==> config.mk <==
export PLATFORM = asap7
export DESIGN_NAME = matrix_scan_decoder
export DESIGN_NICKNAME = d
export VERILOG_FILES = /design/src/rtl/matrix_scan_decoder.sv
export SDC_FILE = /design/constraint.sdc
export NUM_CORES = 1
export LEC_CHECK = 0
export BUFFER_PORTS_ARGS = -buffer_cell BUFx2_ASAP7_75t_R
export CAP_MARGIN = 20
export CORE_UTILIZATION = 45
export CORNER = TC
export DETAILED_ROUTE_END_ITERATION = 12
export PLACE_DENSITY = 0.74
export SETUP_SLACK_MARGIN = 2.0
export SLEW_MARGIN = 20
export SYNTH_ARGS = -nofsm -noshare
export SYNTH_HDL_FRONTEND = slang
export SYNTH_SLANG_ARGS = --single-unit
==> constraint.sdc <==
# times in ps, capacitances in fF
create_clock -name clk_in -period 395 [get_ports clk_in]
set_clock_uncertainty 15 [all_clocks]
set_input_delay 98.75 -clock clk_in [delete_from_list [all_inputs] [get_ports clk_in]]
set_output_delay 98.75 -clock clk_in [all_outputs]
set_load 1 [all_outputs]
==> src/rtl/matrix_scan_decoder.sv <==
// Decodes a multiplexed 4x4 LED scan (row/column lines + slow scan clock) back into a frame bitmap.
// Latency: strobe 3 clk_in after scan_clk_in falls; frame_out/frame_valid registered on the closing strobe.
// Backpressure: none; pure monitor, frames are published unconditionally and must be taken on frame_valid.
module matrix_scan_decoder #(
    parameter int ROW    = 4,
    parameter int COLUMN = 4,
    parameter int PIXELS = ROW * COLUMN,
    parameter int WINDOW = 16,
    parameter int SLOT_W = $clog2(WINDOW)
) (
    input  logic              clk_in,
    input  logic              rst_n_in,
    input  logic              scan_clk_in,
    input  logic [COLUMN-1:0] data_x_in,
    input  logic [ROW-1:0]    data_y_in,
    output logic [PIXELS-1:0] frame_out,
    output logic              frame_valid,
    output logic              frame_changed,
    output logic [7:0]        glitch_count,
    output logic [SLOT_W-1:0] slot_index
);

    typedef enum logic {IDLE = 1'b0, RUN = 1'b1} state_t;

    state_t            state;
    logic              scan_s1, scan_s2, scan_s3;
    logic [COLUMN-1:0] x_s1, x_s2;
    logic [ROW-1:0]    y_s1, y_s2;
    logic [PIXELS-1:0] acc;

    logic              strobe;
    logic              x_one, y_one, x_multi, y_multi;
    logic              slot_lit, slot_glitch;
    logic [PIXELS-1:0] lit_bits;
    logic [PIXELS-1:0] acc_next;

    // Two-flop synchronizers for all scan inputs, plus a third scan flop for edge detection
    always_ff @(posedge clk_in or negedge rst_n_in) begin
        if (!rst_n_in) begin
            scan_s1 <= 1'b0;
            scan_s2 <= 1'b0;
            scan_s3 <= 1'b0;
            x_s1    <= '0;
            x_s2    <= '0;
            y_s1    <= '0;
            y_s2    <= '0;
        end else begin
            scan_s1 <= scan_clk_in;
            scan_s2 <= scan_s1;
            scan_s3 <= scan_s2;
            x_s1    <= data_x_in;
            x_s2    <= x_s1;
            y_s1    <= data_y_in;
            y_s2    <= y_s1;
        end
    end

    // Classify the synchronized lines; the lit pixel is the outer product of the one-hot x and y
    always_comb begin
        strobe      = (state == RUN) && scan_s3 && !scan_s2;
        x_one       = (x_s2 != '0) && ((x_s2 & (x_s2 - 1'b1)) == '0);
        y_one       = (y_s2 != '0) && ((y_s2 & (y_s2 - 1'b1)) == '0);
        x_multi     = (x_s2 != '0) && !x_one;
        y_multi     = (y_s2 != '0) && !y_one;
        slot_glitch = x_multi || y_multi;
        slot_lit    = x_one && y_one;
        lit_bits    = '0;
        for (int r = 0; r < ROW; r++) begin
            for (int c = 0; c < COLUMN; c++) begin
                lit_bits[r*COLUMN + c] = slot_lit && y_s2[r] && x_s2[c];
            end
        end
        acc_next = acc | lit_bits;
    end

    // Scan FSM: wait for a real high level after reset, then accumulate and publish per window
    always_ff @(posedge clk_in or negedge rst_n_in) begin
        if (!rst_n_in) begin
            state         <= IDLE;
            acc           <= '0;
            slot_index    <= '0;
            glitch_count  <= '0;
            frame_out     <= '0;
            frame_valid   <= 1'b0;
            frame_changed <= 1'b0;
        end else begin
            frame_valid   <= 1'b0;
            frame_changed <= 1'b0;
            case (state)
                IDLE: begin
                    if (scan_s2) begin
                        state <= RUN;
                    end
                end
                RUN: begin
                    if (strobe) begin
                        if (slot_glitch && glitch_count != 8'hFF) begin
                            glitch_count <= glitch_count + 8'd1;
                        end
                        if (slot_index == SLOT_W'(WINDOW - 1)) begin
                            frame_out     <= acc_next;
                            frame_valid   <= 1'b1;
                            frame_changed <= (acc_next != frame_out);
                            acc           <= '0;
                            slot_index    <= '0;
                        end else begin
                            acc        <= acc_next;
                            slot_index <= slot_index + 1'b1;
                        end
                    end
                end
                default: state <= IDLE;
            endcase
        end
    end

endmodule

==> asap7_excerpts/config.mk <==
# From asap7/config.mk (excerpt)
# A value set with ?= is a default, which the design's own settings replace.
export DONT_USE_CELLS          = *x1p*_ASAP7* *xp*_ASAP7*
export DONT_USE_CELLS          += SDF* ICG*
export MIN_ROUTING_LAYER       ?= M2
export MIN_CLK_ROUTING_LAYER   ?= M4
export MAX_ROUTING_LAYER       ?= M7
==> asap7_excerpts/tech.lef <==
# From asap7/lef/asap7_tech_1x_201209.lef (excerpt)
LAYER M1
  TYPE ROUTING ;
  DIRECTION VERTICAL ;
  PITCH 0.036 ;
  WIDTH 0.018 ;
END M1
LAYER M2
  TYPE ROUTING ;
  DIRECTION HORIZONTAL ;
  WIDTH 0.018 ;
  PITCH 0.045 0.036 ;
END M2
LAYER M3
  TYPE ROUTING ;
  DIRECTION VERTICAL ;
  PITCH 0.036 ;
  WIDTH 0.018 ;
END M3
LAYER M4
  TYPE ROUTING ;
  DIRECTION HORIZONTAL ;
  PITCH 0.048 ;
  WIDTH 0.024 ;
END M4
LAYER M5
  TYPE ROUTING ;
  DIRECTION VERTICAL ;
  PITCH 0.048 ;
  WIDTH 0.024 ;
END M5
LAYER M6
  TYPE ROUTING ;
  DIRECTION HORIZONTAL ;
  PITCH 0.064 ;
  WIDTH 0.032 ;
END M6
LAYER M7
  TYPE ROUTING ;
  DIRECTION VERTICAL ;
  PITCH 0.064 ;
  WIDTH 0.032 ;
  TYPE ROUTING ;
  DIRECTION VERTICAL ;
END M7
# From asap7/lef/asap7sc7p5t_28_R_1x_220121a.lef (excerpt)
SITE asap7sc7p5t
  CLASS CORE ;
  SIZE 0.054 BY 0.270 ;
END asap7sc7p5t
==> asap7_excerpts/setRC.tcl <==
# From asap7/setRC.tcl (excerpt)
# kohm/um and fF/um, for estimates until the routed wires are extracted.
set_layer_rc -layer M2 -resistance 4.62311E-02 -capacitance 1.84542E-01
set_layer_rc -layer M3 -resistance 3.63251E-02 -capacitance 1.53955E-01
set_layer_rc -layer M4 -resistance 2.03083E-02 -capacitance 1.89434E-01
set_layer_rc -layer M5 -resistance 1.93005E-02 -capacitance 1.71593E-01
set_layer_rc -layer M6 -resistance 1.18619E-02 -capacitance 1.76146E-01
set_layer_rc -layer M7 -resistance 1.25311E-02 -capacitance 1.47030E-01
set_wire_rc -signal -resistance 3.23151E-02 -capacitance 1.73323E-01
set_wire_rc -clock -resistance 5.13971E-02 -capacitance 1.44549E-01
==> asap7_excerpts/cells.lib <==
/* An excerpt, not the whole library; the values are those that the flow read. Cells: for some kinds
   of gate, the type with the most total area after synthesis (run 1). It also covers part of the
   worst setup path after synthesis (run 1). Some of that path's arcs have their delay table, in
   full. Units and nominal conditions, the same in each file, are given once. Everything else is
   left out. */
/* asap7/lib/NLDM/asap7sc7p5t_AO_RVT_TT_nldm_211120.lib.gz */
library (asap7sc7p5t_AO_RVT_TT_nldm_211120) {
  delay_model : table_lookup;
  capacitive_load_unit (1,ff);
  leakage_power_unit : "1pW";
  time_unit : "1ps";
  voltage_unit : "1V";
  nom_temperature : 25;
  nom_voltage : 0.7;
  operating_conditions (PVT_0P7V_25C) {
    process : 1;
    temperature : 25;
    voltage : 0.7;
  }
  cell (AOI21x1_ASAP7_75t_R) {
    area : 0.11664;
    leakage_power () {
      value : 126.959;
    }
    pin (Y) {
      direction : output;
      function : "(!A1 * !B) + (!A2 * !B)";
      max_capacitance : 23.04;
    }
    pin (A1) {
      direction : input;
      capacitance : 1.11252;
    }
    pin (A2) {
      direction : input;
      capacitance : 0.963289;
    }
    pin (B) {
      direction : input;
      capacitance : 1.13437;
    }
  }
}
/* asap7/lib/NLDM/asap7sc7p5t_INVBUF_RVT_TT_nldm_220122.lib.gz */
library (asap7sc7p5t_INVBUF_RVT_TT_nldm_211120) {
  cell (INVx1_ASAP7_75t_R) {
    area : 0.04374;
    leakage_power () {
      value : 51.1588;
    }
    pin (Y) {
      direction : output;
      function : "!A";
      max_capacitance : 46.08;
    }
    pin (A) {
      direction : input;
      capacitance : 0.619928;
    }
  }
}
/* asap7/lib/NLDM/asap7sc7p5t_OA_RVT_TT_nldm_211120.lib.gz */
library (asap7sc7p5t_OA_RVT_TT_nldm_211120) {
  lu_table_template (delay_template_7x7_x1) {
    variable_1 : input_net_transition;
    variable_2 : total_output_net_capacitance;
  }
  cell (OA31x2_ASAP7_75t_R) {
    area : 0.2187;
    pin (Y) {
      direction : output;
      function : "(A1 * B1) + (A2 * B1) + (A3 * B1)";
      max_capacitance : 92.16;
      timing () {
        related_pin : "A3";
        timing_sense : positive_unate;
        timing_type : combinational;
        cell_fall (delay_template_7x7_x1) {
          index_1 ("5, 10, 20, 40, 80, 160, 320");
          index_2 ("1.44, 2.88, 5.76, 11.52, 23.04, 46.08, 92.16");
          values ( \
            "23.706, 27.2426, 33.0449, 43.1883, 62.2422, 99.7718, 174.616", \
            "24.9254, 28.4735, 34.2911, 44.4402, 63.5191, 101.043, 175.896", \
            "27.7707, 31.3022, 37.1234, 47.2792, 66.3604, 103.889, 178.741", \
            "32.913, 36.5482, 42.4222, 52.6287, 71.7143, 109.238, 184.094", \
            "39.8161, 43.4719, 49.5325, 60.0361, 79.4489, 116.975, 191.829", \
            "49.0869, 53.0753, 59.3428, 69.8973, 89.2849, 127.247, 202.304", \
            "60.6513, 65.1446, 71.8343, 82.6539, 102.14, 139.596, 214.639" \
          );
        }
      }
    }
    pin (A1) {
      direction : input;
      capacitance : 0.881756;
    }
    pin (A2) {
      direction : input;
      capacitance : 0.886317;
    }
    pin (A3) {
      direction : input;
      capacitance : 1.06364;
    }
    pin (B1) {
      direction : input;
      capacitance : 0.5018;
    }
  }
}
/* asap7/lib/NLDM/asap7sc7p5t_SEQ_RVT_TT_nldm_220123.lib */
library (asap7sc7p5t_SEQ_RVT_TT_nldm_220123) {
  cell (DFFASRHQNx1_ASAP7_75t_R) {
    area : 0.37908;
    leakage_power () {
      value : 288.555;
    }
    pin (QN) {
      direction : output;
      function : "IQN";
      max_capacitance : 46.08;
    }
    pin (CLK) {
      direction : input;
      capacitance : 0.462899;
    }
    pin (D) {
      direction : input;
      capacitance : 0.561679;
    }
    pin (RESETN) {
      direction : input;
      capacitance : 0.73979;
    }
    pin (SETN) {
      direction : input;
      capacitance : 1.07945;
    }
    ff (IQN,IQNN) {
      clear : "!SETN";
      clocked_on : "CLK";
      next_state : "!D";
      preset : "!RESETN";
    }
  }
}
/* asap7/lib/NLDM/asap7sc7p5t_SIMPLE_RVT_TT_nldm_211120.lib.gz */
library (asap7sc7p5t_SIMPLE_RVT_TT_nldm_211120) {
  lu_table_template (delay_template_7x7_x1) {
    variable_1 : input_net_transition;
    variable_2 : total_output_net_capacitance;
  }
  cell (OR3x1_ASAP7_75t_R) {
    area : 0.08748;
    leakage_power () {
      value : 98.7865;
    }
    pin (Y) {
      direction : output;
      function : "(A) + (B) + (C)";
      max_capacitance : 46.08;
      timing () {
        related_pin : "C";
        timing_sense : positive_unate;
        timing_type : combinational;
        cell_fall (delay_template_7x7_x1) {
          index_1 ("5, 10, 20, 40, 80, 160, 320");
          index_2 ("0.72, 1.44, 2.88, 5.76, 11.52, 23.04, 46.08");
          values ( \
            "27.9606, 31.5357, 37.4773, 47.77, 66.8839, 104.335, 178.991", \
            "29.074, 32.6708, 38.621, 48.8835, 68.0187, 105.477, 180.134", \
            "31.1625, 34.7543, 40.6799, 50.9759, 70.111, 107.56, 182.219", \
            "34.8504, 38.4776, 44.4442, 54.7112, 73.8859, 111.315, 185.969", \
            "40.131, 43.9123, 50.0861, 60.5315, 79.814, 117.305, 191.944", \
            "47.9471, 51.9898, 58.5046, 69.3361, 88.8213, 126.511, 201.259", \
            "60.1479, 64.6324, 71.6151, 82.9485, 102.859, 140.383, 215.225" \
          );
        }
      }
    }
    pin (A) {
      direction : input;
      capacitance : 0.591509;
    }
    pin (B) {
      direction : input;
      capacitance : 0.553062;
    }
    pin (C) {
      direction : input;
      capacitance : 0.553348;
    }
  }
}
Yosys cells after proc, flatten, opt, wreduce, memory -nomap -nowiden. Index checks and enable logic that the tools add are counted.

Input bits: 11. Register bits after elaboration: 66. Output and inout port bits: 30.

Bitwise operators: 3. $add $sub $neg: 4. Reductions and logical operators: 39. Equality and inequality tests: 3. Multiplexer cells: 10.

Operators by type and width (number): logical AND 1 bit (28); 2-to-1 mux 16 bit (1); != test 16 bit (1); bitwise OR 16 bit (1); adder 8 x 1 -> 8 bit, second input constant (1); AND 4 bit (2); logical NOT 4 bit (2); 2-to-1 mux 1 bit (8); != test 8 bit, second input constant (1); nonzero test 4 bit (2); subtractor 4 x 1 -> 4 bit, second input constant (2); AND reduction 3 bit (2); adder 4 x 1 -> 4 bit, second input constant (1); equality test 4 bit, second input constant (1); 2-to-1 mux 4 bit (1); logical NOT 1 bit (3); AND reduction 2 bit (1); logical OR 1 bit (1).

Logic depth before layout (Yosys ltp). Gate-level depths: netlist (run 1).

Depth after elaboration: 12. Mapped depth: 9. Gate-level depth less buffers: 7.

Least setup slack after synthesis (run 1). OpenSTA, ideal clock, no wires.

Kind: register to register. From: register x_s2[2]. To: register frame_changed. Slack: 63.4 ps. Required time: 371.2 ps. Stages on the path, launching flop included: 9. Arrival time: 307.9 ps. Path buffers: 1. Cell sequence: DFFASRHQNx1 > OA211x2 > OA21x2 > OR3x1 > BUFx6f > AND2x2 > AO32x1 > OR4x1 > OA31x2.

Cells in the longest elaborated chain, start to end: 12. Elaborated cells between the ends (all ways): 31.

RTL lines: start: declaration (line 27) `logic [COLUMN-1:0] x_s1, x_s2;`; start signal: assignment (line 52) `x_s2 <= x_s1;`; subtractor 4 x 1 -> 4 bit (line 61) `x_one = (x_s2 != '0) && ((x_s2 & (x_s2 - 1'b1)) == '0);`; AND 4 bit (line 61); logical NOT 4 bit (line 61); logical AND 1 bit (line 61); logical AND 1 bit (line 66) `slot_lit = x_one && y_one;`; logical AND 1 bit (2 in a row) (line 70) `lit_bits[r*COLUMN + c] = slot_lit && y_s2[r] && x_s2[c];`; bitwise OR 16 bit * (line 73) `acc_next = acc | lit_bits;`; != test 16 bit * (line 103) `frame_changed <= (acc_next != frame_out);`; 2-to-1 mux 1 bit * (line 100) `if (slot_index == SLOT_W'(WINDOW - 1)) begin`; 2-to-1 mux 1 bit * (line 96) `if (strobe) begin`; 2-to-1 mux 1 bit * (line 89) `case (state)`; end signal: assignment (line 103); end: declaration (line 18) `output logic frame_changed,`.

Every way passes the cells marked *; elsewhere a longest branch is shown, timed or not. A chain may end at the register's enable or synchronous reset.

Worst setup path in the final report (run 1).
From: register x_s2[0]. To: register frame_changed.

The elaborated chain is that of the path after synthesis.

The excerpt's cells in the synthesized netlist (run 1).
Instances and area: DFFASRHQNx1 (number 66, area of all instances 25.019 um^2); AOI21x1 (number 30, area of all instances 3.499 um^2); OR3x1 (number 29, area of all instances 2.537 um^2); INVx1 (number 49, area of all instances 2.143 um^2); OA31x2 (number 2, area of all instances 0.437 um^2); other types (28) (number 163, area of all instances 17.525 um^2); total (number 339, area of all instances 51.161 um^2).

Slew, load and delay along the worst setup path after synthesis (run 1). OpenSTA, ideal clock, no wires.

Kind: register to register. Launch clock arrival: 0.0 ps.

Arc by arc: DFFASRHQNx1 (arc CLK -> QN, transitions rise -> fall, input slew 0.0 ps, fanout 7, output load 3.67 fF, arc delay 69.2 ps); OA211x2 (arc B -> Y, transitions fall -> fall, input slew 43.2 ps, fanout 1, output load 0.57 fF, arc delay 46.4 ps); OA21x2 (arc B -> Y, transitions fall -> fall, input slew 12.6 ps, fanout 3, output load 2.85 fF, arc delay 22.6 ps); OR3x1 (arc C -> Y, transitions fall -> fall, input slew 16.2 ps, fanout 1, output load 1.20 fF, arc delay 32.8 ps); BUFx6f (arc A -> Y, transitions fall -> fall, input slew 15.2 ps, fanout 9, output load 5.98 fF, arc delay 21.9 ps); AND2x2 (arc A -> Y, transitions fall -> fall, input slew 11.6 ps, fanout 2, output load 0.92 fF, arc delay 21.1 ps); AO32x1 (arc A3 -> Y, transitions fall -> fall, input slew 8.8 ps, fanout 1, output load 0.55 fF, arc delay 30.1 ps); OR4x1 (arc C -> Y, transitions fall -> fall, input slew 10.8 ps, fanout 1, output load 1.06 fF, arc delay 39.1 ps); OA31x2 (arc A3 -> Y, transitions fall -> fall, input slew 16.5 ps, fanout 1, output load 0.56 fF, arc delay 24.6 ps).

Arrival time: 307.9 ps. Required time: 371.2 ps. Slack: 63.4 ps.

==> flow_summary.yaml, run 1 <==
status:
  status: "finished clean"
routing:
  ant_nets: 0
  firstDrtPassIters: 4
  post_drt_wl_per_cell_um: 1.94
  routed_wl_mm: 1.04
  vias_per_cell: 6.98
  drtIter0Drc: 84
  routed-via-count: 3760
  drc: 0
hold_path:
  whs_path_depth: 1
  holdCritPathClass: "in -> reg"
  holdCritStartpoint: "scan_clk_in"
  worstHoldEndpoint: "scan_s1"
yosys:
  ys.warnings.count: 1
  syn_inst: 339
  postSynthRegisterBits: 66
  avgSynthCellArea_um2: 0.151
  ys.flop_type: "DFFASRHQNx1"
  async_reset_ff_share_pct: 100
  synth.cell_area_um2: 51.2
  ys_seq_area_share_pct: 48.9
  ys_types: 33
worst_setup_path:
  worst-r2r-setup-slack_ps: 28
  required_ps: 438
  crit_path_start_kind: "flip-flop"
  critical_path_buf_inv_count: 0
  worst_path_max_delay_cell: "DFFASRHQNx1"
  path_common_cell: "OR4x1"
  r2r_cells: 7
  slowest_delay_ps: 84
  r2r_start: "x_s2[0]"
  rr_endpoint: "frame_changed"
  critical_path_class: "reg -> reg"
  critPathMaxFanout: 12
  crit_family: "compound AO/OA/AOI/OAI gates"
  end_kind: "flip-flop"
  worstPathArrival_ps: 410
  cp_cell_sequence: "OA211x2, OA21x2, NOR3x1, AO32x1, OR4x1, OR4x1, OA31x2"
timing:
  timing.final.ws_setup_ps: 28.2
  rsz0062_at_grt: "no"
  slew_viol_final: 0
  finalCriticalPeriod_ps: 367
  period_share_pct: 92.9
  setup_viol_count_final: 0
  relSlewSlack_pct: 55.2
  final.setup.tns_ps: 0
  timing.fmax_mhz: 2730
  worstMarginPinSlew_ps: 143
  finalHoldViolCount: 0
global_route:
  grt_pass1_vias: 3338
  use_m2_pct: 19.5
  grt_max_degree: 36
  grt_overflow: 0
  gr-usage-m3_pct: 15.4
  grt_busiest_layer: "M2"
  grt_use_total_pct: 8.07
  use_m4_pct: 2.21
  grt_pass1_wl_mm: 1.67
clock_network:
  clock-sinks: 66
  cts_tree: "built"
  ctsHoldBuffers: 0
  clk_pin_slew_ps: 33
  htree_levels: 3
  cts_buffer_depth: 2
  postCtsSetupRepairBufs: 0
  worstSkewPairLatency_ps: 65
  cts_resized: 0
  cts_root_buffer: "BUFx2"
  numCtsBuffers: 9
floorplan:
  die-area_um2: 160
  core_area_um2: 111
  num_io_pins: 41
  start_util_pct: 45.9
  die_h_um: 12.7
  rows: 39
  die_width_um: 12.7
pwr:
  p_total_uw: 674
  powerDensity_nw_per_um2: 11100
  leakage_nw: 40.3
  ir_drop_uv: 3240
place:
  post_dp_cell_area_um2: 59.3
  dp_slack_ps: 39.5
  io_buffers: 40
  dp_hpwl_um: 771
  place.gp.congestion: 0.658
finish:
  post-route-util_pct: 54.5
  final_cell_mix: "DFFASRHQNx1 (66), TIEHIx1 (66), BUFx2 (51)"
  final_nets: 467
  n_fill_cell: 599
  fin_area_um2: 60.7
  antenna_cells: 0
  drive_above_1_share_pct: 28.9
  area_growth_pct: 18.7
job:
  drv_cap: 0
## area by class of cell
type	count	area, µm²	area share [%]
clock buffer	13	1.21	1.99
clock inverter	3	0.248	0.408
inverter	52	2.32	3.82
multi-input combinational	206	22.5	37.0
sequential	66	25.0	41.2
tap	78	2.27	3.74
tie	66	2.89	4.75
timing repair buffer	55	4.29	7.06
## synthesized netlist by cell type (2+ instances only)
cell | instances | area [µm²]
DFFASRHQNx1 | 66 | 25.0
NOR2x1 | 5 | 0.437
AO22x1 | 8 | 1.05
XNOR2x2 | 9 | 1.44
OA31x2 | 2 | 0.437
INVx2 | 3 | 0.175
MAJx2 | 2 | 0.262
INVx1 | 49 | 2.14
OR3x1 | 29 | 2.54
OA21x2 | 7 | 0.714
AO222x2 | 2 | 0.350
OA211x2 | 16 | 1.87
BUFx3 | 3 | 0.262
OAI21x1 | 2 | 0.233
AND4x1 | 7 | 0.714
OAI22x1 | 7 | 1.02
OR4x1 | 9 | 0.919
NAND2x1 | 10 | 0.875
BUFx6f | 3 | 0.437
AND2x2 | 15 | 1.31
BUFx2 | 8 | 0.583
AO32x1 | 11 | 1.28
AO21x1 | 12 | 1.05
AND3x1 | 11 | 0.962
AOI21x1 | 30 | 3.50
AO221x1 | 3 | 0.437
OR2x2 | 4 | 0.350
## metal layers
layer / routed length, µm / part of all wire (%) / vias to the layer above
M7: 0 / 0 / -
M6: 0 / 0 / 0
M5: 35 / 3.4 / 0
M4: 108 / 10 / 43
M3: 506 / 49 / 269
M2: 393 / 38 / 2073
M1: - / - / 1375
## logic make-up (layout without fill, tap and decap cells)
group / count (synthesis) / in the layout / share of synthesized area, %
fa+ha+maj: 2 / 2 / 0.513
xor+xnor: 9 / 9 / 2.82
other cells: 1 / 66 / 0.0855
buf+inv: 66 / 123 / 7.04
flops: 66 / 66 / 48.9
simple gates: 93 / 93 / 16.6
compound gates: 102 / 102 / 24.0
## state kept, by name, indices dropped and copies added, names as in the netlist
name           flops
acc               16
frame_out         16
glitch_count       8
slot_index         4
x_s1               4
x_s2               4
y_s1               4
y_s2               4
frame_changed      1
frame_valid        1
scan_s1            1
scan_s2            1
scan_s3            1
state              1
## where the power goes
group	internal [mW]	switching, mW
logic	0.151	0.129
clock network	0.0524	0.0713
registers	0.218	0.0524
## worst reg2reg max path, stage by stage, from the launching register on
cell         delay (ps)
DFFASRHQNx1          84
OA211x2              39
OA21x2               28
NOR3x1               42
AO32x1               47
OR4x1                40
OR4x1                42
OA31x2               25
## worst max-delay path by stage
stage | slack [ps] | cells after the start | to | from
6_report | 28 | 7 | frame_changed | x_s2[0]
5_1_grt | 24 | 7 | frame_changed | x_s2[0]
4_1_cts | 33 | 7 | frame_changed | x_s2[0]
3_5_place_dp | 40 | 7 | frame_changed | x_s2[0]
3_3_place_gp | 45 | 7 | frame_changed | x_s2[0]
2_1_floorplan | 63 | 8 | frame_changed | x_s2[2]
## stage by stage
stage,hold WS [ps],cells
after floorplan,31.6,404
after global placement,31.8,523
after detailed placement,32.0,523
after CTS,10.9,539
after global routing,6.08,539
final,14.0,539
Note: power is estimated with default switching activity, not from simulation.
==> run 2: changes to the inputs <==
ABC_AREA = 1   (was not set)
CORE_MARGIN = 1.2   (was not set)
PLACE_DENSITY = 0.75   (was 0.74)
==> run 2 against run 1 <==
Effect of this change:
- synthesized cell count fell by 13%
- critical path depth rose by 3
- first-iteration DRC count rose by 20%
- total power fell by 41%
- setup slack improved by 25 ps
- wire length fell by 34%
- cell count fell by 10%
- largest power group is now registers
- synthesized area fell by 11%
- design area fell by 10%
- sequential power fell by 35%
==> flow_summary.yaml, run 2 <==
floorplan:
  die-area_um2: 156
  start_util_pct: 47.1
  rows: 36
  die_h_um: 12.5
  core_area_um2: 97.1
  die_width_um: 12.5
  num_io_pins: 41
yosys:
  synth_area_leaders: "DFFASRHQNx1 (55%), XOR2x2 (8.1%), INVx1 (6.4%)"
  ys_seq_area_share_pct: 54.7
  synth.top_cells.by_count: "INVx1 (67), DFFASRHQNx1 (66), NOR2x1 (30)"
  ys.flop_type: "DFFASRHQNx1"
  avgSynthCellArea_um2: 0.156
  yosys.area.top_type: "DFFASRHQNx1"
  async_reset_ff_share_pct: 100
  ys_types: 21
  ys.warnings.count: 1
  synth.most_common_cell: "INVx1"
  syn_inst: 294
  synth_top_area_share_pct: 54.7
  synth.cell_area_um2: 45.7
  postSynthRegisterBits: 66
finish:
  post-route-util_pct: 56.0
  n_fill_cell: 523
  final_cell_mix: "INVx1 (67), DFFASRHQNx1 (66), TIEHIx1 (66)"
  final_common_cell: "INVx1"
  drive_above_1_share_pct: 27.3
  final_nets: 418
  antenna_cells: 0
  top_regs: "acc x16, frame_out x16, glitch_count x8"
  fin_area_um2: 54.4
  area_growth_pct: 18.9
timing:
  timing.fmax_mhz: 2930
  rsz0062_at_grt: "no"
  relSlewSlack_pct: 55.9
  worstMarginPinSlew_ps: 141
  setup_viol_count_final: 0
  final.setup.tns_ps: 0
  timing.final.ws_setup_ps: 53.2
  finalCriticalPeriod_ps: 342
  finalHoldViolCount: 0
  whs_ps: 18.3
  period_share_pct: 86.5
  slew_viol_final: 0
routing:
  drc: 0
  routed_wl_um: 687
  firstDrtPassIters: 3
  ant_nets: 0
  drtIter0Drc: 101
  vias_per_cell: 5.54
  routed-via-count: 2674
  post_drt_wl_per_cell_um: 1.42
clock_network:
  clk_pin_slew_ps: 30
  htree_levels: 3
  cts_buffer_depth: 2
  clock-sinks: 66
  worstSkewPairLatency_ps: 63
  cts_resized: 0
  ctsHoldBuffers: 0
  postCtsSetupRepairBufs: 0
  cts_tree: "built"
  cts_root_buffer: "BUFx2"
  numCtsBuffers: 9
pwr:
  powerDensity_nw_per_um2: 7260
  leakage_nw: 38.1
  ir_drop_uv: 2110
global_route:
  use_m2_pct: 13.3
  grt_pass1_wl_mm: 1.18
  gr-usage-m3_pct: 11.7
  use_m4_pct: 1.93
  grt_pass1_vias: 2544
  grt_max_degree: 38
  grt_use_total_pct: 5.90
  grt_overflow: 0
  grt_busiest_layer: "M2"
worst_setup_path:
  required_ps: 421
  critical_path_class: "reg -> reg"
  r2r_start: "y_s2[0]"
  cp_cell_sequence: "AND2x2, NAND2x1, AOI21x1, NAND3x1, OAI21x1, XOR2x2, NOR2x1, NAND2x1, NOR2x1, AOI21x1"
  worst_path_max_delay_cell: "DFFASRHQNx1"
  r2r_cells: 10
  worst-r2r-setup-slack_ps: 53
  worstPathArrival_ps: 367
  end_kind: "flip-flop"
  critPathMaxFanout: 5
  slowest_delay_ps: 83
  rr_endpoint: "frame_changed"
  crit_path_start_kind: "flip-flop"
hold_path:
  worstHoldEndpoint: "x_s1[1]"
  whs_path_depth: 1
  holdCritStartpoint: "data_x_in[1]"
  holdCritPathClass: "in -> reg"
job:
  drv_cap: 0
place:
  io_buffers: 40
  dp_hpwl_um: 516
  place.gp.congestion: 0.554
  post_dp_cell_area_um2: 52.9
  dp_slack_ps: 54.8
status:
  status: "finished clean"
==> run 2: cell count changes after synthesis, sizes merged, moves of 11 or more <==
| cell | change |
|---|---|
| AO32 | -11 |
| AOI21 | -25 |
| INV | +15 |
| NOR2 | +25 |
| OAI21 | +16 |
| OR3 | -28 |
| XOR2 | +23 |
==> run 2: critical path, delay by kind of cell (launching register included) <==
kind | cells | cell delay [ps]
AND/OR/NAND/NOR | 6 | 127
flip-flops | 1 | 83
AO/OA/AOI/OAI | 3 | 57
XOR/XNOR | 1 | 38
==> run 2: area by class of cell <==
class                   count  area, µm²  area share (%)
flip-flops and latches     66       25.0            46.0
multi-input cells         150       16.4            30.2
repair buffers             47       3.59            6.60
inverters                  67       2.93            5.39
tie cells                  66       2.89            5.31
well taps                  72       2.10            3.86
clock buffers              14       1.36            2.49
clock inverters             1     0.0875           0.161
==> run 2: power by group <==
group / internal, mW / switching (mW)
logic: 0.0467 / 0.0510
registers: 0.161 / 0.0145
clock network: 0.0562 / 0.0654
total: 0.264 / 0.131
==> run 2: through the flow <==
| step | total power, mW | instances |
|---|---|---|
| finish | 0.395 | 483 |
| global route | 0.410 | 483 |
| CTS | 0.398 | 483 |
| detailed placement | 0.279 | 468 |
| global placement | 0.278 | 468 |
| floorplan | 0.251 | 359 |
==> run 2: worst max path at each step <==
stage                     depth (start not counted)  startpoint             to
after floorplan                                  12     x_s2[2]  frame_changed
after global placement                           10     y_s2[0]  frame_changed
after detailed placement                         10     y_s2[0]  frame_changed
after CTS                                        10     y_s2[0]  frame_changed
after global routing                             10     y_s2[0]  frame_changed
final                                            10     y_s2[0]  frame_changed
==> run 2: routing by layer <==
layer  part of all wire (%)  routed length, µm  up-vias
M7                        0                  0        -
M6                        0                  0        0
M5                      3.6                 25        0
M4                      7.3                 50       36
M3                       49                338      105
M2                       40                272     1474
M1                        -                  -     1059
==> run 2: kinds of logic (layout without fill, tap and decap cells) <==
| family | after synthesis | in the layout | synth area share [%] |
|---|---|---|---|
| compound gates | 64 | 64 | 15.1 |
| xor+xnor | 23 | 23 | 8.07 |
| buf+inv | 77 | 129 | 9.28 |
| flops | 66 | 66 | 54.7 |
| other cells | 1 | 66 | 0.0957 |
| simple gates | 63 | 63 | 12.7 |
==> run 3: changes to the inputs <==
CORE_ASPECT_RATIO = 0.6   (was not set)
CORE_UTILIZATION = 50   (was 45)
PLACE_DENSITY = 0.81   (was 0.75)
==> run 3 against run 2 <==
Effect of this change:
- register-to-register slack worse by 4 ps
- combinational power hardly changed
- die area fell by 7.2%
- global-route usage rose by 1.1 points
- critical path depth is the same
- clock power is 23% higher
- design area down 0.11%
- wire length grew 10%
- via count increased by 6.0%
- sequential share of layout area is essentially flat
- worst hold slack gained 1.7 ps
==> flow_summary.yaml, run 3 (synthesized netlist as in run 2, its figures left out) <==
status:
  status: "finished clean"
finish:
  antenna_cells: 0
  area_growth_pct: 18.8
  fin_area_um2: 54.3
  n_fill_cell: 442
  final_common_cell: "INVx1"
  top_regs: "acc x16, frame_out x16, glitch_count x8"
  post-route-util_pct: 63.1
  final_nets: 419
  drive_above_1_share_pct: 27.6
  final_cell_mix: "INVx1 (67), DFFASRHQNx1 (66), TIEHIx1 (66)"
timing:
  timing.final.ws_setup_ps: 49.0
  rsz0062_at_grt: "no"
  slew_viol_final: 0
  finalHoldViolCount: 0
  relSlewSlack_pct: 54.8
  final.setup.tns_ps: 0
  period_share_pct: 87.6
  timing.fmax_mhz: 2890
  worstMarginPinSlew_ps: 145
  setup_viol_count_final: 0
  finalCriticalPeriod_ps: 346
clock_network:
  cts_resized: 0
  postCtsSetupRepairBufs: 0
  htree_levels: 3
  cts_tree: "built"
  worstSkewPairLatency_ps: 63
  cts_buffer_depth: 2
  clock-sinks: 66
  clk_pin_slew_ps: 22
  numCtsBuffers: 9
  ctsHoldBuffers: 0
  cts_root_buffer: "BUFx4"
floorplan:
  die_width_um: 14.7
  die_h_um: 9.81
  num_io_pins: 41
  core_area_um2: 86.1
  die-area_um2: 145
  rows: 26
  start_util_pct: 53.1
place:
  dp_hpwl_um: 567
  io_buffers: 40
  place.gp.congestion: 0.563
  post_dp_cell_area_um2: 52.4
  dp_slack_ps: 54.4
global_route:
  grt_overflow: 0
  grt_pass1_wl_mm: 1.26
  grt_max_degree: 34
  grt_pass1_vias: 2599
  grt_use_total_pct: 6.97
routing:
  m2Wirelength_um: 297
  drtIter0Drc: 49
  post_drt_wl_per_cell_um: 1.63
  routed_wl_um: 757
  firstDrtPassIters: 4
  routed-via-count: 2835
  dr_wl_m3_um: 339
  m4WireLength_um: 97
  drc: 0
  ant_nets: 0
  vias_per_cell: 6.10
worst_setup_path:
  end_kind: "flip-flop"
  worst_path_max_delay_cell: "DFFASRHQNx1"
  required_ps: 421
  cp_cell_sequence: "AND2x2, NAND2x1, AOI21x1, NAND3x1, OAI21x1, XOR2x2, NOR2x1, NAND2x1, NOR2x1, AOI21x1"
  worstPathArrival_ps: 372
  slowest_delay_ps: 82
  critPathMaxFanout: 5
  critical_path_class: "reg -> reg"
  crit_path_start_kind: "flip-flop"
  r2r_cells: 10
pwr:
  leakage_nw: 38.9
  powerDensity_nw_per_um2: 7830
  ir_drop_uv: 2620
  p_total_uw: 425
hold_path:
  holdCritPathClass: "in -> reg"
  whs_path_depth: 1
job:
  drv_cap: 0
run 3: cell types whose count changed in the layout (fill, tap and decap cells not counted):
cell | before | now
BUFx2 | 51 | 40
BUFx4 | 0 | 9
INVx3 | 0 | 2
BUFx3 | 6 | 7
BUFx8 | 2 | 3
run 3: layout make-up:
cell class,instances,area [µm²],share of cell area [%]
sequential,66,25.0,46.1
multi-input combinational,150,16.4,30.2
timing repair buffer,48,3.67,6.76
inverter,67,2.93,5.39
tie,66,2.89,5.31
clock buffer,13,1.65,3.03
tap,52,1.52,2.79
clock inverter,3,0.233,0.429
run 3: per-stage QoR:
stage / std cells / hold slack [ps]
after floorplan: 359 / 31.6
after global placement: 449 / 31.7
after detailed placement: 449 / 32.1
after CTS: 465 / 18.5
after global routing: 465 / 14.9
final: 465 / 20.0
run 3: per-layer routing:
metal / GRT usage (%) / share of wire, %
M2: 16.2 / 39
M7: 0 / 0
M4: 3.89 / 13
M6: 0 / 0
M5: 2.13 / 3.0
M3: 12.3 / 45
run 3: power breakdown:
group / total, mW / switching [mW] / leakage [nW] / internal, mW
Sequential: 0.176 / 0.0145 / 10.4 / 0.161
Clock: 0.150 / 0.0699 / 2.35 / 0.0797
Combinational: 0.100 / 0.0530 / 26.1 / 0.0470
Total: 0.425 / 0.137 / 38.9 / 0.288
run 3: worst paths after layout:
kind,start,end,slack [ps]
worst max-delay path,y_s2[0],frame_changed,49
worst min-delay path,data_y_in[0],y_s1[0],20
worst max register to register,y_s2[0],frame_changed,49
worst min register to register,x_s1[3],x_s2[3],28
max in group asynchronous,rst_n_in,acc[4],225
min in group asynchronous,rst_n_in,glitch_count[1],41
run 3: critical path, delay by kind of cell, from the launching register on:
| family | cells | cell delay [ps] |
|---|---|---|
| AND/OR/NAND/NOR | 6 | 128 |
| flip-flops | 1 | 82 |
| AO/OA/AOI/OAI | 3 | 60 |
| XOR/XNOR | 1 | 38 |
